==> config.mk <==
export PLATFORM = ihp-sg13g2
export DESIGN_NAME = issue_scheduler
export DESIGN_NICKNAME = d
export VERILOG_FILES = /design/src/rtl/issue_scheduler.sv
export SDC_FILE = /design/constraint.sdc
export NUM_CORES = 2
export LEC_CHECK = 0
export ABC_AREA = 1
export BUFFER_PORTS_ARGS = -buffer_cell sg13g2_buf_4
export CAP_MARGIN = 30
export CORE_MARGIN = 20
export CORE_UTILIZATION = 65
export DETAILED_ROUTE_END_ITERATION = 7
export PLACE_DENSITY_LB_ADDON = 0.12
export SLEW_MARGIN = 20
export SYNTH_ARGS = -nofsm -noshare
export SYNTH_HDL_FRONTEND = slang
export SYNTH_SLANG_ARGS = --single-unit
==> constraint.sdc <==
create_clock -name clk -period 3.6 [get_ports clk]
set_input_delay 0.18 -clock clk [delete_from_list [all_inputs] [get_ports clk]]
set_output_delay 0.18 -clock clk [all_outputs]
set_load 0.005 [all_outputs]
==> src/rtl/issue_scheduler.sv <==
// Out-of-order issue queue: buffers dispatched ops, tracks operand wakeups, fires the oldest ready op.
// Optional SPEC_WAKE_EN: a firing entry also wakes its dst preg at the same edge (back-to-back issue).
module issue_scheduler #(
  parameter int NUM_ENTRIES = 8,
  parameter int PREG_W      = 6,
  parameter int PKT_W       = 128
) (
  input  logic                               clk,
  input  logic                               rst,
  input  logic                               disp_valid,
  output logic                               disp_ready,
  input  logic [PKT_W-1:0]                   disp_pkt,
  input  logic [PREG_W-1:0]                  disp_src1_preg,
  input  logic [PREG_W-1:0]                  disp_src2_preg,
  input  logic                               disp_src1_rdy,
  input  logic                               disp_src2_rdy,
  input  logic [PREG_W-1:0]                  disp_dst_preg,
  input  logic                               wake_valid,
  input  logic [PREG_W-1:0]                  wake_preg,
  input  logic                               flush,
  input  logic                               stall,
  output logic                               fire_valid,
  output logic [PKT_W-1:0]                   fire_pkt,
  output logic [PREG_W-1:0]                  fire_src1_preg,
  output logic [PREG_W-1:0]                  fire_src2_preg,
  output logic [PREG_W-1:0]                  fire_dst_preg,
  output logic [$clog2(NUM_ENTRIES+1)-1:0]   occupancy
);
  localparam int IDX_W = $clog2(NUM_ENTRIES);
  localparam int OCC_W = $clog2(NUM_ENTRIES+1);

  logic [NUM_ENTRIES-1:0]                   vld, rdy1, rdy2, elig, hit1, hit2;
  // older_than[i][j] = 1 when entry j was dispatched before entry i
  logic [NUM_ENTRIES-1:0][NUM_ENTRIES-1:0]  older_than;
  logic [NUM_ENTRIES-1:0][PKT_W-1:0]        pkt_q;
  logic [NUM_ENTRIES-1:0][PREG_W-1:0]       src1_q, src2_q, dst_q;
  logic [IDX_W-1:0]                         alloc_idx, sel_idx;
  logic                                     any_elig, fire_go, disp_go, int_wake;
  logic                                     disp_hit1, disp_hit2;

  always_comb begin
    elig      = vld & rdy1 & rdy2;
    any_elig  = |elig;
    fire_go   = any_elig & ~stall & ~flush;
`ifdef SPEC_WAKE_EN
    int_wake  = fire_go;
`else
    int_wake  = 1'b0;
`endif
    sel_idx   = '0;
    alloc_idx = '0;
    occupancy = '0;
    for (int i = NUM_ENTRIES-1; i >= 0; i--) begin
      // ages form a total order, so exactly one eligible entry has no older eligible peer
      if (elig[i] && ((elig & older_than[i]) == '0)) sel_idx = IDX_W'(i);
      if (!vld[i]) alloc_idx = IDX_W'(i);
      occupancy = occupancy + OCC_W'(vld[i]);
    end
    for (int i = 0; i < NUM_ENTRIES; i++) begin
      hit1[i] = (wake_valid && wake_preg == src1_q[i]) || (int_wake && dst_q[sel_idx] == src1_q[i]);
      hit2[i] = (wake_valid && wake_preg == src2_q[i]) || (int_wake && dst_q[sel_idx] == src2_q[i]);
    end
    disp_hit1  = (wake_valid && wake_preg == disp_src1_preg) || (int_wake && dst_q[sel_idx] == disp_src1_preg);
    disp_hit2  = (wake_valid && wake_preg == disp_src2_preg) || (int_wake && dst_q[sel_idx] == disp_src2_preg);
    disp_ready = (occupancy != OCC_W'(NUM_ENTRIES));
    disp_go    = disp_valid & disp_ready & ~flush;
  end

  always_ff @(posedge clk or negedge rst) begin
    if (!rst) begin
      vld        <= '0;
      rdy1       <= '0;
      rdy2       <= '0;
      older_than <= '0;
      pkt_q      <= '0;
      src1_q     <= '0;
      src2_q     <= '0;
      dst_q      <= '0;
    end else if (flush) begin
      vld <= '0;
    end else begin
      for (int i = 0; i < NUM_ENTRIES; i++) begin
        if (hit1[i]) rdy1[i] <= 1'b1;
        if (hit2[i]) rdy2[i] <= 1'b1;
        if (fire_go && sel_idx == IDX_W'(i)) vld[i] <= 1'b0;
      end
      if (disp_go) begin
        vld[alloc_idx]    <= 1'b1;
        rdy1[alloc_idx]   <= disp_src1_rdy | disp_hit1;
        rdy2[alloc_idx]   <= disp_src2_rdy | disp_hit2;
        pkt_q[alloc_idx]  <= disp_pkt;
        src1_q[alloc_idx] <= disp_src1_preg;
        src2_q[alloc_idx] <= disp_src2_preg;
        dst_q[alloc_idx]  <= disp_dst_preg;
        // new entry is youngest; clearing its column drops stale age from a previous occupant
        for (int i = 0; i < NUM_ENTRIES; i++) begin
          if (IDX_W'(i) == alloc_idx) older_than[i] <= vld;
          else                        older_than[i][alloc_idx] <= 1'b0;
        end
      end
    end
  end

  always_ff @(posedge clk or negedge rst) begin
    if (!rst) begin
      fire_valid     <= 1'b0;
      fire_pkt       <= '0;
      fire_src1_preg <= '0;
      fire_src2_preg <= '0;
      fire_dst_preg  <= '0;
    end else if (flush) begin
      fire_valid <= 1'b0;
    end else if (!stall) begin
      fire_valid <= any_elig;
      if (any_elig) begin
        fire_pkt       <= pkt_q[sel_idx];
        fire_src1_preg <= src1_q[sel_idx];
        fire_src2_preg <= src2_q[sel_idx];
        fire_dst_preg  <= dst_q[sel_idx];
      end
    end
  end
endmodule

* Word-level counts from Yosys, hierarchy flattened *
Index checks and enable logic that the tools add are counted.

operators by class
  $add $sub $neg = 7
  reductions and logical operators = 48
  eq/ne operators = 34
  multiplexer cells = 98
  bitwise gates (word level) = 28
  magnitude comparators = 3

operators with widths
  kind                                                        number
  bitwise mux 1024 bit                                        1
  binary-select mux 128 bit (select 3 bit)                    1
  demux 128 bit (select 3 bit)                                1
  two-way mux 128 bit                                         2
  bitwise AND 8 bit                                           18
  bitwise mux 48 bit                                          3
  == test 6 bit                                               18
  two-way mux 8 bit                                           12
  zero test 8 bit                                             8
  binary-select mux 6 bit (select 3 bit)                      3
  two-way mux 1 bit                                           51
  two-way mux 3 bit                                           16
  logical AND 1 bit                                           35
  two-way mux 6 bit                                           4
  demux 6 bit (select 3 bit)                                  1
  adder 4 x 1 -> 4 bit                                        4
  bitwise mux 8 bit                                           2
  == test 3 bit, first input constant                         4
  == test 3 bit, second input constant                        4
  less-than comparator 3 x 4 -> 1 bit, second input constant  2
  inverter 8 bit                                              1
  bitwise OR 8 bit                                            1
  OR reduction 8 bit                                          1
  == test 2 x 3 -> 1 bit, first input constant                2
  other kinds (16)                                            23

word-level totals
  bits in registers = 1403
  input port bits = 160
  output and inout bits = 152
  logic and storage cells = 266

* Depth between registers and ports, before layout *
  depth in word-level cells = 20
  mapped depth = 31
  gate-level depth less buffers = 25

* Worst setup path before layout *
No wires, ideal clock.

  kind = flip-flop to flip-flop
  start point = register vld[7]
  end point = register src1_q[47] (netlist name)
  arrival = 1.980 ns
  library setup time = 0.128 ns
  slack = 1.492 ns
  clock period less this slack = 2.108 ns
  stages on the path, launching flop included = 27
  buffers on the path = 6
  cells stage by stage = dfrbpq_1 -> buf_8 -> nand2_2 -> o21ai_1 -> nor2_2 -> nor2_2 -> nand3_1 -> buf_4 -> nand2_2 -> nand2_1 -> nand3_1 -> nand3_1 -> nand2_1 -> nand2_2 -> nand3_1 -> nand2_2 -> nor2b_2 -> nand3_1 -> buf_8 -> nand2_2 -> inv_4 -> nand2_2 -> buf_8 -> buf_16 -> buf_16 -> nand2_2 -> o21ai_1

on the way
  word-level cells in the longest chain between the ends = 13

RTL lines
  what                                                                           line  source
  start: declaration                                                             32    logic [NUM_ENTRIES-1:0] vld, rdy1, rdy2, elig, hit1, hit2;
  start signal: assignment                                                       71    vld <= '0;
  start signal: assignment                                                       80    vld <= '0;
  start signal: indexed assignment                                               85    if (fire_go && sel_idx == IDX_W'(i)) vld[i] <= 1'b0;
  parallel branches: the longest is 13 deep, another holds adder 3 x 1 -> 4 bit  n/a
  end signal: indexed assignment                                                 92    src1_q[alloc_idx] <= disp_src1_preg;
  end: declaration                                                               36    logic [NUM_ENTRIES-1:0][PREG_W-1:0] src1_q, src2_q, dst_q;

Parallel ways; which one is timed is not known.
A chain may end at the register's enable or synchronous reset.

* Final worst setup path *
  start point = register vld[7]
  end point = register pkt_q[271] (netlist name)

on the way
  word-level cells in the longest chain between the ends = 13

RTL lines
  what                                                                           line  source
  parallel branches: the longest is 13 deep, another holds adder 3 x 1 -> 4 bit  n/a
  end signal: indexed assignment                                                 91    pkt_q[alloc_idx] <= disp_pkt;
  end: declaration                                                               35    logic [NUM_ENTRIES-1:0][PKT_W-1:0] pkt_q;

Parallel ways; which one is timed is not known.

==> impl_metrics.ini <==
[setup_path]
critPathMostFrequentCell = nand3_1
path_class = flop to flop
worst-endpoint-arrival_ns = 3.51
r2r_cells = 23
r2r_slack_ns = 0.38
required_ns = 3.88
r2r-end = pkt_q[271]
slowest_stage = dfrbpq_1
path_cells = nand2_2 -> o21ai_1 -> nor2_2 -> nor2_2 -> nand3_1 -> nand2_2 -> nand2_1 -> nand3_1 -> nand3_1 -> nand2_1 -> nand2_2 -> nand3_1 -> nand2_2 -> nor2b_2 -> nand3_1 -> buf_1 -> nand3_1 -> buf_4 -> buf_1 -> buf_1 -> buf_1 -> nand2_1 -> o21ai_1
crit_path_max_incr_delay_ns = 0.35
rr_startpoint = vld[7]
cp-start-kind = flop
crit_path_max_fanout = 8
endpoint_kind = flop

[floorplan]
die_w_um = 464.1
die_area_um2 = 215400
start_util_pct = 65.73
tap_cells = 0
fp-row-count = 111
io_pins = 312
die_y_um = 464.1
core_um2 = 177800

[placement]
place.gp.congestion = 0.5201
place_ws_ns = 0.4657
placed_area_um2 = 121300
hpwl_um = 189000
numPortBuffers = 311

[clock_network]
cts_tree = built
cts_setup_buffers = 0
clkTransAtPathRegs_ns = 0.03
cts_max_level = 5
cts-buffers-inserted = 225
cts-root-buf = buf_16
clock_sinks = 1403
clk_latency_ns = 0.43
clockBufferDepth = 4

[logic_synthesis]
syn_avg_cell_area_um2 = 17.96
synthesis.nets = 6669
yosysWarnings = 1
synthCells = 6509
synthTopCellsByArea = dfrbpq_1 (59%), o21ai_1 (11%), nand2_1 (8.7%)
ys_seq_area_share_pct = 58.80
yosysTopAreaCell = dfrbpq_1
synth_area_um2 = 116900
synth_cell_type_count = 31
synth_top_area_share_pct = 58.80
ys_ff_latch = 1403

[flow_run]
cap_violations = 0

[min_path]
hold_class = input port to flop
whs_endpoint = pkt_q[672]
worstHoldStart = disp_pkt[32]
holdPathStages = 3

[sta]
hold_viol_final = 0
finalCritPeriodShare_pct = 89.53
relSlewSlack_pct = 78.98
hold_ws_ns = 0.08325
fin_skew_ns = 0.01260
worst_slack_ns = 0.3768
fin_setup_tns_ns = 0
setup-violations-final = 0
period_minus_slack_ns = 3.223
drv_slew = 0
rsz0062_at_grt = no
fmax_mhz = 310.3
fanout_violations = 1
tightest_slew_ns = 0.5270

[routing]
route.detailed.drc = 0
drt-pass1-iter-count = 5
wl_per_cell_um = 33.54
ant_nets = 0
drt_iter0_drc = 3508
vias = 53230
vias_per_cell = 6.989
drt-total-wl_um = 255400

[outcome]
failed_checks = fanout limit
status = finished, violations left

[final_layout]
n_antenna_cell = 0
finalNetCount = 7761
final_common_cell = dfrbpq_1
final_cell_mix = dfrbpq_1 (1,403), nand2_1 (1,394), o21ai_1 (1,365)
areaGrowthSynthToFinish_pct = 13.93
fillerInstances = 7297
layout-drive-gt1-share_pct = 11.10
fin_util_pct = 74.89
postLayoutCellArea_um2 = 133200

[global_routing]
grt_pass1_wl_um = 388700
track_usage_pct = 14.87
antenna_found_initial = 0
overflow = 0
grt_pass1_vias = 52830
grt_start_max_net_pins = 17

[power]
p_per_area_nw_per_um2 = 327.9
power_leakage_nw = 3790
max-vdd-ir-drop_mv = 8.575
## cells in the mapped netlist
master	instances
dfrbpq_1	1403
nand2_1	1394
o21ai_1	1365
a21oi_1	374
inv_1	279
a22oi_1	210
nand3_1	210
buf_8	193
buf_1	191
a221oi_1	160
nand2_2	150
nor2b_1	130
nor2_1	90
buf_4	84
nand4_1	76
buf_2	60
xor2_1	20
nand2b_1	19
buf_16	17
xnor2_1	17
nor4_1	16
a21o_1	14
and2_1	10
inv_2	9
mux2_1	7
nor3_1	5
nor2_2	2
a21oi_2	1
inv_4	1
inv_8	1
nor2b_2	1
## routing by layer
| metal | wire length [um] | GRT usage (%) | vias to the layer above |
|---|---|---|---|
| Metal2 | 127700 | 36.10 | 25700 |
| Metal3 | 114900 | 24.09 | 1851 |
| Metal5 | 158 | 0 | - |
| Metal4 | 12710 | 0.4192 | 19 |
| Metal1 | - | - | 25660 |
## cell type report
class                      instances  area, um2  share of cell area [%]
inverter                         290       1613                   1.211
clock buffer                     242      10980                   8.243
sequential                      1403      68730                   51.61
multi-input combinational       4271      38070                   28.59
timing repair buffer            1410      13780                   10.35
## power by group
part	internal, mW	switching, mW
clock	9.77	4.75
combinational	1.88	1.83
sequential	24.3	1.08
## cells by family (layout without fill, tap and decap cells)
group / Yosys count / count (layout) / synth area share (%)
multiplexers: 7 / 7 / 0.1087
AND/OR/NAND/NOR: 2103 / 2103 / 14.40
AO/OA/AOI/OAI: 2124 / 2124 / 17.60
buffers and inverters: 835 / 1942 / 8.629
XOR/XNOR: 37 / 37 / 0.4595
flip-flops: 1403 / 1403 / 58.80
## worst max-delay path, delay by kind of cell, from the launching register on
| kind | cells | cell delay [ns] |
|---|---|---|
| and+or+nand+nor | 16 | 1.54 |
| buffers and inverters | 5 | 0.99 |
| DFF | 1 | 0.35 |
| AOI/OAI and AO/OA | 2 | 0.21 |
## stage by stage
| step | cells | power, mW |
|---|---|---|
| 6_report | 7616 | 43.67 |
| 5_1_grt | 7616 | 44.73 |
| 4_1_cts | 7616 | 43.64 |
| 3_5_place_dp | 7318 | 29.19 |
| 3_3_place_gp | 7318 | 29.04 |
| 2_1_floorplan | 6509 | 26.97 |
## flip-flops by register name, summed over array words and instances (netlist names)
signal and cells:
src2_q 48, fire_dst_preg 6, src1_q 48, rdy1 8, fire_valid 1, dst_q 48, vld 8, rdy2 8
fire_pkt 128, fire_src2_preg 6, pkt_q 1024, fire_src1_preg 6, older_than 64
## worst max-delay path by stage
stage / to / from
after floorplan: src1_q[47] / vld[7]
after global placement: pkt_q[801] / vld[7]
after detailed placement: pkt_q[271] / vld[7]
after CTS: pkt_q[271] / vld[7]
after global routing: pkt_q[275] / vld[7]
final: pkt_q[271] / vld[7]
## timing repair
item / 4_1_cts / 5_1_grt
endpoints found under the hold margin: 247 / 0
endpoints found under the setup margin: 0 / 0
hold buffers: 56 / 0
gates resized for setup: 0 / 0
Note: power is estimated with default switching activity, not from simulation.
